[config.mk]
export PLATFORM = asap7
export DESIGN_NAME = code_sender
export DESIGN_NICKNAME = d
export VERILOG_FILES = /design/src/rtl/code_sender_pkg.sv /design/src/rtl/code_sender_cycle_timer.sv /design/src/rtl/code_sender.sv
export SDC_FILE = /design/constraint.sdc
export NUM_CORES = 1
export LEC_CHECK = 0
export BUFFER_PORTS_ARGS = -buffer_cell BUFx2_ASAP7_75t_R
export CELL_PAD_IN_SITES_DETAIL_PLACEMENT = 1
export CELL_PAD_IN_SITES_GLOBAL_PLACEMENT = 1
export CORE_MARGIN = 0.75
export CORE_UTILIZATION = 43
export CORNER = BC
export DETAILED_ROUTE_END_ITERATION = 10
export HOLD_SLACK_MARGIN = 5.0
export PLACE_DENSITY = 0.78
export SYNTH_ARGS = -nofsm -noshare
export SYNTH_HDL_FRONTEND = slang
export SYNTH_SLANG_ARGS = --single-unit
[constraint.sdc]
# times in ps, capacitances in fF
create_clock -name clk -period 170 [get_ports clk]
set_input_delay 17 -clock clk [delete_from_list [all_inputs] [get_ports clk]]
set_output_delay 17 -clock clk [all_outputs]
set_load 0.5 [all_outputs]
[src/rtl/code_sender_pkg.sv]
// Shared types and defaults for the code sender: FSM state encoding,
// default phase lengths and small elaboration-time helpers.
package code_sender_pkg;

  typedef enum logic [2:0] {
    ST_IDLE     = 3'd0,
    ST_SETUP    = 3'd1,
    ST_PRESS    = 3'd2,
    ST_GAP      = 3'd3,
    ST_WAIT_RSP = 3'd4,
    ST_FINISH   = 3'd5
  } state_e;

  localparam int unsigned N_DIGITS_DEF    = 32'd4;
  localparam int unsigned HOLD_CYC_DEF    = 32'd5;
  localparam int unsigned GAP_CYC_DEF     = 32'd16;
  localparam int unsigned TIMEOUT_CYC_DEF = 32'd1024;

  // Largest of three phase lengths; sizes the shared timer.
  function automatic int unsigned max3(input int unsigned a,
                                       input int unsigned b,
                                       input int unsigned c);
    int unsigned m;
    m = (a > b) ? a : b;
    return (m > c) ? m : c;
  endfunction

  // Counter width for a phase of max_cnt cycles (loaded with max_cnt-1).
  function automatic int unsigned timer_width(input int unsigned max_cnt);
    return ($clog2(max_cnt) < 1) ? 32'd1 : $clog2(max_cnt);
  endfunction

endpackage

[src/rtl/code_sender_cycle_timer.sv]
// Loadable down-counter shared by the HOLD, GAP and response-timeout
// phases. Loading N-1 makes expired_o rise after N cycles in the phase.
module cycle_timer #(
  parameter int unsigned WIDTH = 10
) (
  input  logic             clk,
  input  logic             rst_n,
  input  logic             load_i,
  input  logic [WIDTH-1:0] load_val_i,
  output logic             expired_o
);

  logic [WIDTH-1:0] cnt_q;
  logic [WIDTH-1:0] cnt_d;

  // Next count: load wins, otherwise count down and park at zero.
  always_comb begin
    cnt_d = cnt_q;
    if (load_i) begin
      cnt_d = load_val_i;
    end else if (cnt_q != {WIDTH{1'b0}}) begin
      cnt_d = cnt_q - WIDTH'(1);
    end else begin
      cnt_d = cnt_q;
    end
  end

  // Count register.
  always_ff @(posedge clk or negedge rst_n) begin
    if (!rst_n) begin
      cnt_q <= {WIDTH{1'b0}};
    end else begin
      cnt_q <= cnt_d;
    end
  end

  assign expired_o = (cnt_q == {WIDTH{1'b0}});

endmodule

[src/rtl/code_sender.sv]
// Code sender: presents a multi-digit key code to a lock, strobing enter
// once per digit, then waits for OPEN/ERROR or gives up after a timeout.
module code_sender
  import code_sender_pkg::*;
#(
  parameter int unsigned N_DIGITS    = N_DIGITS_DEF,
  parameter int unsigned HOLD_CYC    = HOLD_CYC_DEF,
  parameter int unsigned GAP_CYC     = GAP_CYC_DEF,
  parameter int unsigned TIMEOUT_CYC = TIMEOUT_CYC_DEF
) (
  input  logic                  clk,
  input  logic                  rst_n,
  input  logic                  start,
  input  logic [2*N_DIGITS-1:0] code,
  input  logic                  OPEN,
  input  logic                  ERROR,
  output logic                  keyA,
  output logic                  keyB,
  output logic                  enter,
  output logic                  busy,
  output logic                  done,
  output logic                  pass,
  output logic                  timeout
);

  localparam int unsigned TW    = timer_width(max3(HOLD_CYC, GAP_CYC, TIMEOUT_CYC));
  localparam int unsigned IDX_W = (N_DIGITS > 32'd1) ? $clog2(N_DIGITS) : 32'd1;

  localparam logic [TW-1:0]    HOLD_LD  = TW'(HOLD_CYC - 32'd1);
  localparam logic [TW-1:0]    GAP_LD   = TW'(GAP_CYC - 32'd1);
  localparam logic [TW-1:0]    TMO_LD   = TW'(TIMEOUT_CYC - 32'd1);
  localparam logic [IDX_W-1:0] LAST_IDX = IDX_W'(N_DIGITS - 32'd1);

  state_e                state_q, state_d;
  logic [2*N_DIGITS-1:0] code_q, code_d;
  logic [IDX_W-1:0]      idx_q, idx_d;
  logic [1:0]            key_q, key_d;
  logic                  enter_q, enter_d;
  logic                  busy_q, busy_d;
  logic                  done_q, done_d;
  logic                  pass_q, pass_d;
  logic                  timeout_q, timeout_d;

  logic                  tmr_load_s;
  logic [TW-1:0]         tmr_val_s;
  logic                  tmr_exp_s;
  logic [IDX_W-1:0]      idx_nxt_s;
  logic [1:0]            next_digit_s;

  cycle_timer #(.WIDTH(TW)) u_timer (
    .clk        (clk),
    .rst_n      (rst_n),
    .load_i     (tmr_load_s),
    .load_val_i (tmr_val_s),
    .expired_o  (tmr_exp_s)
  );

  // Select the digit that follows the current index from the latched code.
  always_comb begin
    idx_nxt_s    = idx_q + IDX_W'(1);
    next_digit_s = 2'b00;
    for (int i = 0; i < int'(N_DIGITS); i++) begin
      next_digit_s = (idx_nxt_s == IDX_W'(i)) ? code_q[2*i +: 2] : next_digit_s;
    end
  end

  // Next-state and next-output logic; outputs are registered below.
  always_comb begin
    state_d    = state_q;
    code_d     = code_q;
    idx_d      = idx_q;
    key_d      = key_q;
    enter_d    = 1'b0;
    busy_d     = busy_q;
    done_d     = 1'b0;
    pass_d     = pass_q;
    timeout_d  = timeout_q;
    tmr_load_s = 1'b0;
    tmr_val_s  = {TW{1'b0}};
    case (state_q)
      ST_IDLE: begin
        if (start) begin
          code_d    = code;
          idx_d     = {IDX_W{1'b0}};
          key_d     = code[1:0];
          pass_d    = 1'b0;
          timeout_d = 1'b0;
          busy_d    = 1'b1;
          state_d   = ST_SETUP;
        end else begin
          state_d   = ST_IDLE;
        end
      end
      ST_SETUP: begin
        enter_d    = 1'b1;
        tmr_load_s = 1'b1;
        tmr_val_s  = HOLD_LD;
        state_d    = ST_PRESS;
      end
      ST_PRESS: begin
        if (tmr_exp_s) begin
          tmr_load_s = 1'b1;
          tmr_val_s  = GAP_LD;
          state_d    = ST_GAP;
        end else begin
          enter_d    = 1'b1;
        end
      end
      ST_GAP: begin
        if (!tmr_exp_s) begin
          state_d = ST_GAP;
        end else if (idx_q != LAST_IDX) begin
          idx_d   = idx_nxt_s;
          key_d   = next_digit_s;
          state_d = ST_SETUP;
        end else begin
          tmr_load_s = 1'b1;
          tmr_val_s  = TMO_LD;
          state_d    = ST_WAIT_RSP;
        end
      end
      ST_WAIT_RSP: begin
        // ERROR outranks OPEN; a response on the final cycle beats timeout.
        if (ERROR) begin
          pass_d  = 1'b0;
          done_d  = 1'b1;
          busy_d  = 1'b0;
          state_d = ST_FINISH;
        end else if (OPEN) begin
          pass_d  = 1'b1;
          done_d  = 1'b1;
          busy_d  = 1'b0;
          state_d = ST_FINISH;
        end else if (tmr_exp_s) begin
          timeout_d = 1'b1;
          done_d    = 1'b1;
          busy_d    = 1'b0;
          state_d   = ST_FINISH;
        end else begin
          state_d = ST_WAIT_RSP;
        end
      end
      ST_FINISH: begin
        state_d = ST_IDLE;
      end
      default: begin
        state_d = ST_IDLE;
        busy_d  = 1'b0;
      end
    endcase
  end

  // State and output registers, cleared asynchronously.
  always_ff @(posedge clk or negedge rst_n) begin
    if (!rst_n) begin
      state_q   <= ST_IDLE;
      code_q    <= {(2*N_DIGITS){1'b0}};
      idx_q     <= {IDX_W{1'b0}};
      key_q     <= 2'b00;
      enter_q   <= 1'b0;
      busy_q    <= 1'b0;
      done_q    <= 1'b0;
      pass_q    <= 1'b0;
      timeout_q <= 1'b0;
    end else begin
      state_q   <= state_d;
      code_q    <= code_d;
      idx_q     <= idx_d;
      key_q     <= key_d;
      enter_q   <= enter_d;
      busy_q    <= busy_d;
      done_q    <= done_d;
      pass_q    <= pass_d;
      timeout_q <= timeout_d;
    end
  end

  assign keyA    = key_q[1];
  assign keyB    = key_q[0];
  assign enter   = enter_q;
  assign busy    = busy_q;
  assign done    = done_q;
  assign pass    = pass_q;
  assign timeout = timeout_q;

endmodule
==> impl_metrics.csv, run 1 <==
group,metric,value,unit
run_status,outcome,"finished, violations left",
run_status,violations,"negative setup slack",
timing,fin_tns_setup,-141,ps
power_and_ir_drop,pwr_density_cell,35900,mW/mm2
power_and_ir_drop,leakage,18.7,nW
routing,num_vias,1820,
logic_synthesis,syn-mean-instance-area,0.147,um2
routing,totalWireLength,483,um
setup_path,cp_data_required_time,193,ps
routing,drt-initial-drc-count,22,
timing,finalMaxSlewViolations,0,
setup_path,crit_slowest_cell,"DFFASRHQNx1",
setup_path,crit_fanout,7,
cells_and_area,fin_util,0.603,
cells_and_area,layout_commonest_cell,"BUFx2",
routing,avgViaCountPerCell,5.83,
setup_path,crit_path_cell_trace,"AND4x2, AND3x4, AND4x2, AO21x1, AND2x2",
logic_synthesis,ys_ff_latch,30,
clock_tree,cts_inserted_buffers,5,
timing,finalSetupViolCount,16,
logic_synthesis,synth_cell_types,32,
floorplanning,initial_core_util,0.440,
timing,worst_slew_pin_slew,102,ps
cells_and_area,area_delta_synth_final,36.9,%
timing,period_share,1.09,
timing,fmax,5420,MHz
logic_synthesis,ys_seq_area_frac,0.479,
timing,hold_viol,0,
setup_path,critical_path_arrival,208,ps
setup_path,critPathMostFrequentCell,"AND4x2",
setup_path,crit_family,"simple AND/OR/NAND/NOR gates",
clock_tree,cts_tree,"done",
cells_and_area,fin_nets,270,
timing,grt_setup_unrepaired,"true",
setup_path,cpPeakStageDelay,50,ps
clock_tree,path_clk_slew,21,ps
logic_synthesis,yosys_warnings,1,
floorplanning,num_rows,27,
routing,ant_nets,0,
placed_design,gp_congestion,0.552,
grt,grt_max_degree,31,
cells_and_area,layout_common_cells,"40 x BUFx2, 30 x DFFASRHQNx1, 30 x TIEHIx1",
power_and_ir_drop,max-vdd-ir-drop,0.00646,V
floorplanning,dieArea,79.7,um2
clock_tree,cts_root_buffer,"BUFx2",
grt,overflow,0,
clock_tree,clock_path_buffers,2,
power_and_ir_drop,fin_total_pwr,1.17,mW
grt,grt_pass1_wl,837,um
floorplanning,ios,20,
floorplanning,die_w,8.93,um
logic_synthesis,dominantRegCellSynth,"DFFASRHQNx1",
setup_path,path_buf_inv,0,
setup_path,timing_worst_setup_path_type,"flop to flop",
setup_path,start_kind,"flop",
cells_and_area,layout-drive-gt1-share,0.442,
timing,setup_slack,-14.6,ps
logic_synthesis,async_reset_ff_frac,1.00,
routing,drcViolationCount,0,
job,maxCapViolCount,0,
clock_tree,clock_latency,37,ps
placed_design,dp_hpwl,358,um
grt,grt_usage,0.0829,
timing,holdWs,3.35,ps
timing,fin_skew,3.22,ps
routing,dr.pass1.iters,3,
floorplanning,core_area,53.9,um2
routing,wl_per_cell,1.55,um
floorplanning,die_y,8.93,um
clock_tree,htree_num_levels,2,
placed_design,port_buffers,19,
clock_tree,clock_sinks,30,
logic_synthesis,syn_inst,161,
timing,timing.slew.headroom,0.680,
logic_synthesis,synth_area,23.7,um2
timing,fin_crit,185,ps
hold_path,hold_class,"primary input to async pin",
grt,grt_pass1_vias,1886,
setup_path,cp-end-kind,"flop",
cells_and_area,antenna_cells,0,
-- state kept, by name, summed over array words and instances (netlist names) --
name,count
idx_q,2
pass,1
busy,1
code_q,8
state_q,3
done,1
u_timer.cnt_q,10
enter,1
key_q,2
timeout,1
-- area by class of cell --
cell class,instances,area [um2]
Inverter,18,0.816
Timing Repair Buffer,66,5.51
Tap cell,54,1.57
Sequential cell,30,11.4
Clock buffer,8,0.846
Multi-Input combinational cell,106,11.1
Tie cell,30,1.31
Fill cell,428,21.4
-- through the flow --
| step | std cells | area (um2) | setup slack (ps) |
|---|---|---|---|
| finish | 312 | 32.5 | -14.6 |
| global route | 312 | 32.5 | -18.8 |
| CTS | 310 | 32.3 | -15.4 |
| global placement | 284 | 30.0 | -5.55 |
| detailed placement | 284 | 30.0 | -11.6 |
| floorplan | 190 | 25.0 | -15.9 |
-- kinds of logic (layout without fill, tap and decap cells) --
family,count (synthesis),in the layout,share of synthesized area
DFF,30,30,0.479
AOI/OAI and AO/OA,42,42,0.192
xor gates and xnor gates,5,5,0.0338
buffers and inverters,24,92,0.0534
other,1,30,0.00184
and+or+nand+nor,59,59,0.240
-- synth_stat cells, types with 2 or more instances --
| master | instances | area, um2 |
|---|---|---|
| OR2x2 | 3 | 0.262 |
| OR3x1 | 4 | 0.350 |
| AO21x1 | 18 | 1.57 |
| AND2x2 | 12 | 1.05 |
| OAI21x1 | 3 | 0.350 |
| XNOR2x2 | 4 | 0.642 |
| NAND3x1 | 2 | 0.321 |
| AOI22x1 | 2 | 0.292 |
| BUFx3 | 2 | 0.175 |
| INVx1 | 17 | 0.744 |
| AO221x1 | 2 | 0.292 |
| NOR2x1 | 6 | 0.525 |
| DFFASRHQNx1 | 30 | 11.4 |
| AND4x2 | 3 | 0.350 |
| BUFx2 | 4 | 0.292 |
| OA211x2 | 3 | 0.350 |
| OR2x4 | 2 | 0.233 |
| OAI22x1 | 2 | 0.292 |
| AND5x1 | 2 | 0.233 |
| AOI21x1 | 3 | 0.350 |
| NAND2x1 | 12 | 1.05 |
| AND3x1 | 10 | 0.875 |
| OA21x2 | 6 | 0.612 |
-- layer usage --
layer | wire [um] | track usage | up-vias
M3 | 251 | 0.176 | 86
M6 | 0 | 0 | 0
M4 | 35 | 0.0257 | 15
M5 | 10 | 0.0231 | 0
M2 | 185 | 0.178 | 1010
M1 | - | - | 709
M7 | 0 | 0 | -
-- final timing paths --
| check | depth (start not counted) | startpoint | slack [ps] | end |
|---|---|---|---|---|
| worst max register to register | 5 | u_timer.cnt_q[3] | -15 | u_timer.cnt_q[5] |
| max in group asynchronous | 2 | rst_n | 140 | state_q[2] |
| worst min register to register | 1 | key_q[0] | 39 | key_q[0] |
| worst max-delay path | 5 | u_timer.cnt_q[3] | -15 | u_timer.cnt_q[5] |
| min in group clk | 4 | code[1] | 7 | key_q[1] |
| worst min-delay path | 2 | rst_n | 3 | code_q[3] |
-- where the power goes --
| part | leakage, nW | internal, mW | switching (mW) |
|---|---|---|---|
| clock network | 0.641 | 0.113 | 0.0905 |
| registers | 3.42 | 0.335 | 0.0536 |
| logic | 14.7 | 0.337 | 0.238 |
-- timing repair --
action                     4_1_cts  5_1_grt
hold endpoints to repair        41        0
pin swaps                        3        2
hold buffers                    15        0
gates resized for setup          2        1
setup endpoints to repair       20       20
setup buffers                    3        2
(Power assumes the default switching activity.)
==> run 2, diff against run 1 <==
--- a/config.mk
+++ b/config.mk
@@ -17,3 +17,4 @@
 export SYNTH_ARGS = -nofsm -noshare
 export SYNTH_HDL_FRONTEND = slang
 export SYNTH_SLANG_ARGS = --single-unit
+export TNS_END_PERCENT = 50
==> run 2 against run 1 <==
  * Highest routed layer unchanged
  * Critical endpoint is now u_timer.cnt_q[8]
  * Final cell count down 1.3%
  * The run still ends with negative setup slack unresolved
  * Largest power group unchanged
  * Critical path depth unchanged
  * Largest cell class unchanged
  * First-iteration DRC count fell by 9.1%
==> impl_metrics.csv, run 2 (synthesis gave the netlist of run 1 again) <==
group,metric,value,unit
cells_and_area,fin_util,0.598,
setup_path,critPathMostFrequentCell,"AND4x2",
placed_design,postPlaceCellArea,30.0,um2
floorplanning,ios,20,
timing,grt_setup_unrepaired,"true",
cells_and_area,multi_input_area,11.1,um2
clock_tree,clock_sinks,30,
routing,wl_per_cell,1.60,um
power_and_ir_drop,p_sw_frac,0.329,
cells_and_area,reg_top3,"u_timer.cnt_q x10, code_q x8, state_q x3",
routing,wl_m4,36,um
timing,finalMaxSlewViolations,0,
routing,wl_m2,177,um
cells_and_area,layout-drive-gt1-share,0.429,
run_status,violations,"negative setup slack",
power_and_ir_drop,pwr_density_cell,35700,mW/mm2
timing,worst_slew_pin_slew,94.8,ps
clock_tree,htree_num_levels,2,
power_and_ir_drop,switchingPower,0.379,mW
cells_and_area,fin_nets,266,
power_and_ir_drop,p_seq_frac,0.336,
run_status,outcome,"finished, violations left",
routing,ant_nets,0,
power_and_ir_drop,max-vdd-ir-drop,0.00551,V
cells_and_area,layout_common_cells,"40 x BUFx2, 30 x DFFASRHQNx1, 30 x TIEHIx1",
cells_and_area,antenna_cells,0,
clock_tree,clock_latency,37,ps
cells_and_area,area_delta_synth_final,35.9,%
placed_design,dp_hpwl,369,um
power_and_ir_drop,leakage,18.4,nW
routing,num_vias,1813,
hold_path,hold_class,"primary input to async pin",
power_and_ir_drop,fin_total_pwr,1.15,mW
timing,fmax,5490,MHz
setup_path,critical_path_arrival,206,ps
timing,fin_crit,182,ps
cells_and_area,fin_area,32.3,um2
cells_and_area,largest_register_ff_count,10,
placed_design,port_buffers,19,
grt,grt_usage,0.0827,
floorplanning,initial_core_util,0.440,
setup_path,start_kind,"flop",
cells_and_area,nFillCells,412,
grt,grt_pass1_vias,1870,
setup_path,crit_path_cell_trace,"AND4x2, AND3x4, AND4x2, AO21x1, AND2x2",
power_and_ir_drop,clock_power_share,0.177,
routing,avgViaCountPerCell,5.89,
routing,dr.pass1.iters,3,
clock_tree,cts_root_buffer,"BUFx2",
setup_path,reg2reg_from,"u_timer.cnt_q[4]",
cells_and_area,layout_commonest_cell,"BUFx2",
setup_path,timing_worst_setup_path_type,"flop to flop",
clock_tree,clock_path_buffers,2,
floorplanning,die_y,8.93,um
power_and_ir_drop,p_comb_frac,0.487,
setup_path,cpPeakStageDelay,49,ps
timing,setup_slack,-12.3,ps
cells_and_area,top_register,"u_timer.cnt_q",
clock_tree,cts_tree,"done",
cells_and_area,seqCellArea,11.4,um2
clock_tree,cts_inserted_buffers,5,
timing,finalSetupViolCount,16,
placed_design,gp_congestion,0.541,
floorplanning,core_area,53.9,um2
setup_path,cp_data_required_time,194,ps
routing,dr_wl_m3,267,um
floorplanning,die_w,8.93,um
floorplanning,dieArea,79.7,um2
setup_path,crit_fanout,7,
setup_path,startpoint,"u_timer.cnt_q[4]",
floorplanning,num_rows,27,
grt,grt_pass1_wl,822,um
timing,hold_viol,0,
routing,drt-initial-drc-count,20,
routing,totalWireLength,493,um
routing,drcViolationCount,0,
setup_path,cp-end-kind,"flop",
job,maxCapViolCount,0,
timing,fin_skew,2.97,ps
grt,grt_max_degree,31,
timing,holdWs,5.36,ps
power_and_ir_drop,p_int,0.773,mW
grt,overflow,0,
timing,period_share,1.07,
setup_path,crit_slowest_cell,"DFFASRHQNx1",
setup_path,reg2reg_slack,-12,ps
timing,timing.slew.headroom,0.704,
clock_tree,path_clk_slew,21,ps
## run 2: worst max-delay path, delay by kind of cell, from the launching register on
family	cells	cell delay [ps]
and+or+nand+nor	4	105
DFF	1	49
AOI/OAI and AO/OA	1	15
## run 2: what timing repair did
action                                 in CTS  in global routing
setup buffers                               2                  0
setup endpoints to repair                  16                 20
pin swaps                                   2                  5
gates resized for setup                     0                  5
hold buffers                               15                  0
endpoints found under the hold margin      40                  0
## run 2: final cells by class
type	instances	share of cell area
timing repair buffer	62	0.162
inverter	18	0.0253
sequential	30	0.353
tie	30	0.0407
multi-input combinational	106	0.344
tap	54	0.0488
clock buffer	8	0.0262
## run 2: routing by layer
layer  track usage  vias up  part of all wire
M3           0.186       70              0.54
M1               -      701                 -
M5          0.0215        0             0.024
M2           0.166     1030              0.36
M6               0        0                 0
M7               0        -                 0
M4          0.0263       12             0.073
## run 2: final timing paths
path	to	cells past startpoint
setup / recovery	u_timer.cnt_q[8]	5
hold / removal	pass	2
setup reg to reg	u_timer.cnt_q[8]	5
hold reg to reg	key_q[0]	1
max in group asynchronous	u_timer.cnt_q[5]	2
min in group clk	key_q[0]	4
## run 2: power by group through the flow
stage | logic (mW) | clock network (mW) | registers, mW
final | 0.560 | 0.204 | 0.387
after global routing | 0.583 | 0.216 | 0.393
after CTS | 0.557 | 0.207 | 0.388
after detailed placement | 0.532 | 0 | 0.396
after global placement | 0.518 | 0 | 0.394
after floorplan | 0.373 | 0 | 0.414
## run 2: metrics by stage
step                setup TNS, ps  worst slack [ps]  cells
floorplan                    -155             -15.9    190
global placement            -23.4             -4.48    283
detailed placement          -64.2             -9.20    283
CTS                         -90.5             -10.9    308
global route                 -191             -17.6    308
finish                       -117             -12.3    308
==> run 3, diff against run 2 <==
--- a/config.mk
+++ b/config.mk
@@ -6,13 +6,13 @@
 export NUM_CORES = 1
 export LEC_CHECK = 0
 export BUFFER_PORTS_ARGS = -buffer_cell BUFx2_ASAP7_75t_R
-export CELL_PAD_IN_SITES_DETAIL_PLACEMENT = 1
+export CELL_PAD_IN_SITES_DETAIL_PLACEMENT = 0
 export CELL_PAD_IN_SITES_GLOBAL_PLACEMENT = 1
 export CORE_MARGIN = 0.75
 export CORE_UTILIZATION = 43
 export CORNER = BC
 export DETAILED_ROUTE_END_ITERATION = 10
-export HOLD_SLACK_MARGIN = 5.0
+export HOLD_SLACK_MARGIN = 12.0
 export PLACE_DENSITY = 0.78
 export SYNTH_ARGS = -nofsm -noshare
 export SYNTH_HDL_FRONTEND = slang
==> run 3 against run 2 <==
  * The flow still finishes with violations (negative setup slack)
  * Combinational power fell by 0.7%
  * Via count rose by 0.50%
  * Utilization rose by 0.57 points
  * First-iteration DRC count rose by 5.0%
  * Sequential cell count did not move
  * Count of clock-buffer cells in the layout did not move
  * Sequential power barely moved
  * Clock power barely moved
  * Final cell count rose by 1.6%
  * Clock skew rose by 0.36 ps
  * Hold slack improved by 9.1 ps
==> impl_metrics.csv, run 3 (synthesis gave the netlist of run 1 again) <==
group,metric,value,unit
cells_and_area,seqCellArea,11.4,um2
floorplanning,dieArea,79.7,um2
clock_tree,path_clk_slew,23,ps
hold_path,hold_class,"primary input to flop",
power_and_ir_drop,max-vdd-ir-drop,0.00667,V
timing,hold_viol,0,
routing,totalWireLength,453,um
cells_and_area,largest_register_ff_count,10,
floorplanning,core_area,53.9,um2
placed_design,gp_congestion,0.541,
timing,finalSetupViolCount,15,
timing,fin_crit,182,ps
clock_tree,clock_sinks,30,
routing,ant_nets,0,
timing,timing.slew.headroom,0.700,
grt,grt_usage,0.0770,
placed_design,port_buffers,19,
setup_path,critPathMostFrequentCell,"AND4x2",
timing,grt_setup_unrepaired,"true",
setup_path,cp_data_required_time,194,ps
setup_path,start_kind,"flop",
timing,worst_slew_pin_slew,95.9,ps
setup_path,crit_slowest_cell,"DFFASRHQNx1",
setup_path,reg2reg_slack,-12,ps
cells_and_area,top_register,"u_timer.cnt_q",
routing,dr.pass1.iters,2,
timing,finalMaxSlewViolations,0,
cells_and_area,fin_util,0.604,
setup_path,crit_fanout,7,
cells_and_area,antenna_cells,0,
routing,num_vias,1822,
setup_path,startpoint,"u_timer.cnt_q[1]",
floorplanning,die_y,8.93,um
power_and_ir_drop,pwr_density_cell,35200,mW/mm2
clock_tree,cts_root_buffer,"BUFx2",
routing,drcViolationCount,0,
routing,avgViaCountPerCell,5.82,
clock_tree,htree_num_levels,2,
timing,setup_slack,-12.4,ps
floorplanning,ios,20,
job,maxCapViolCount,0,
timing,fin_tns_setup,-108,ps
setup_path,crit_path_end,"u_timer.cnt_q[7]",
floorplanning,die_w,8.93,um
cells_and_area,area_delta_synth_final,37.2,%
placed_design,placed_cells_incl_taps,283,
floorplanning,initial_core_util,0.440,
clock_tree,cts_inserted_buffers,5,
routing,wl_per_cell,1.45,um
floorplanning,num_rows,27,
setup_path,cp-end-kind,"flop",
setup_path,crit_path_cell_trace,"AND4x2, AND3x4, AND4x2, AO21x1, AND2x2",
setup_path,critical_path_arrival,206,ps
power_and_ir_drop,leakage,18.6,nW
run_status,outcome,"finished, violations left",
cells_and_area,layout_commonest_cell,"BUFx2",
timing,fmax,5480,MHz
setup_path,reg2reg_from,"u_timer.cnt_q[1]",
routing,drt-initial-drc-count,21,
timing,period_share,1.07,
cells_and_area,layout-drive-gt1-share,0.440,
grt,grt_pass1_vias,1790,
cells_and_area,final_cells,313,
clock_tree,cts_tree,"done",
timing,fin_skew,3.33,ps
setup_path,r2r-end,"u_timer.cnt_q[7]",
cells_and_area,reg_top3,"u_timer.cnt_q x10, code_q x8, state_q x3",
grt,grt_max_degree,31,
clock_tree,clock_latency,37,ps
setup_path,timing_worst_setup_path_type,"flop to flop",
cells_and_area,nFillCells,332,
cells_and_area,layout_common_cells,"45 x BUFx2, 30 x DFFASRHQNx1, 30 x TIEHIx1",
grt,overflow,0,
setup_path,r2r_cells,5,
placed_design,dp_hpwl,337,um
run_status,violations,"negative setup slack",
power_and_ir_drop,fin_total_pwr,1.15,mW
clock_tree,clock_path_buffers,2,
cells_and_area,multi_input_area,11.1,um2
placed_design,post-place-ws,-8.82,ps
cells_and_area,fin_nets,271,
setup_path,cpPeakStageDelay,49,ps
grt,grt_pass1_wl,774,um
run 3: worst min path at each step:
stage,from,to,depth (start not counted)
2_1_floorplan,rst_n,busy,0
6_report,code[2],code_q[2],4
5_1_grt,code[2],code_q[2],4
3_3_place_gp,code[5],code_q[5],2
4_1_cts,code[2],code_q[2],4
3_5_place_dp,code[5],code_q[5],2
run 3: worst max-delay path, delay by kind of cell (launching register included):
kind / cells / cell delay [ps]
AOI/OAI and AO/OA: 1 / 15
and+or+nand+nor: 4 / 103
DFF: 1 / 49
run 3: through the flow:
stage	cell area (um2)	hold WS [ps]
2_1_floorplan	25.0	0.0965
3_3_place_gp	30.0	31.8
3_5_place_dp	30.0	31.9
4_1_cts	32.5	13.3
5_1_grt	32.6	12.1
6_report	32.6	14.5
run 3: per-layer routing:
layer | global-route usage | vias to the layer above | wire length [um]
M1 | - | 711 | -
M2 | 0.160 | 1018 | 173
M3 | 0.167 | 78 | 233
M4 | 0.0252 | 15 | 33
M5 | 0.0215 | 0 | 13
M6 | 0 | 0 | 0
M7 | 0 | - | 0
run 3: final cells by class:
type	instances	share of cell area
timing repair buffer	67	0.172
sequential	30	0.349
multi-input combinational	106	0.339
inverter	18	0.0251
tap	54	0.0484
tie	30	0.0403
clock buffer	8	0.0260
run 3: where the power goes:
group,leakage [nW],switching [mW],internal (mW)
clock network,0.641,0.0926,0.113
logic,14.5,0.231,0.325
registers,3.42,0.0515,0.335
run 3: timing repair:
item                                   in CTS  in global routing
resized for setup                           2                  2
pin swaps                                   3                  3
setup endpoints to repair                  16                 20
endpoints found under the hold margin      42                  0
setup buffers                               2                  0
hold buffers                               20                  0
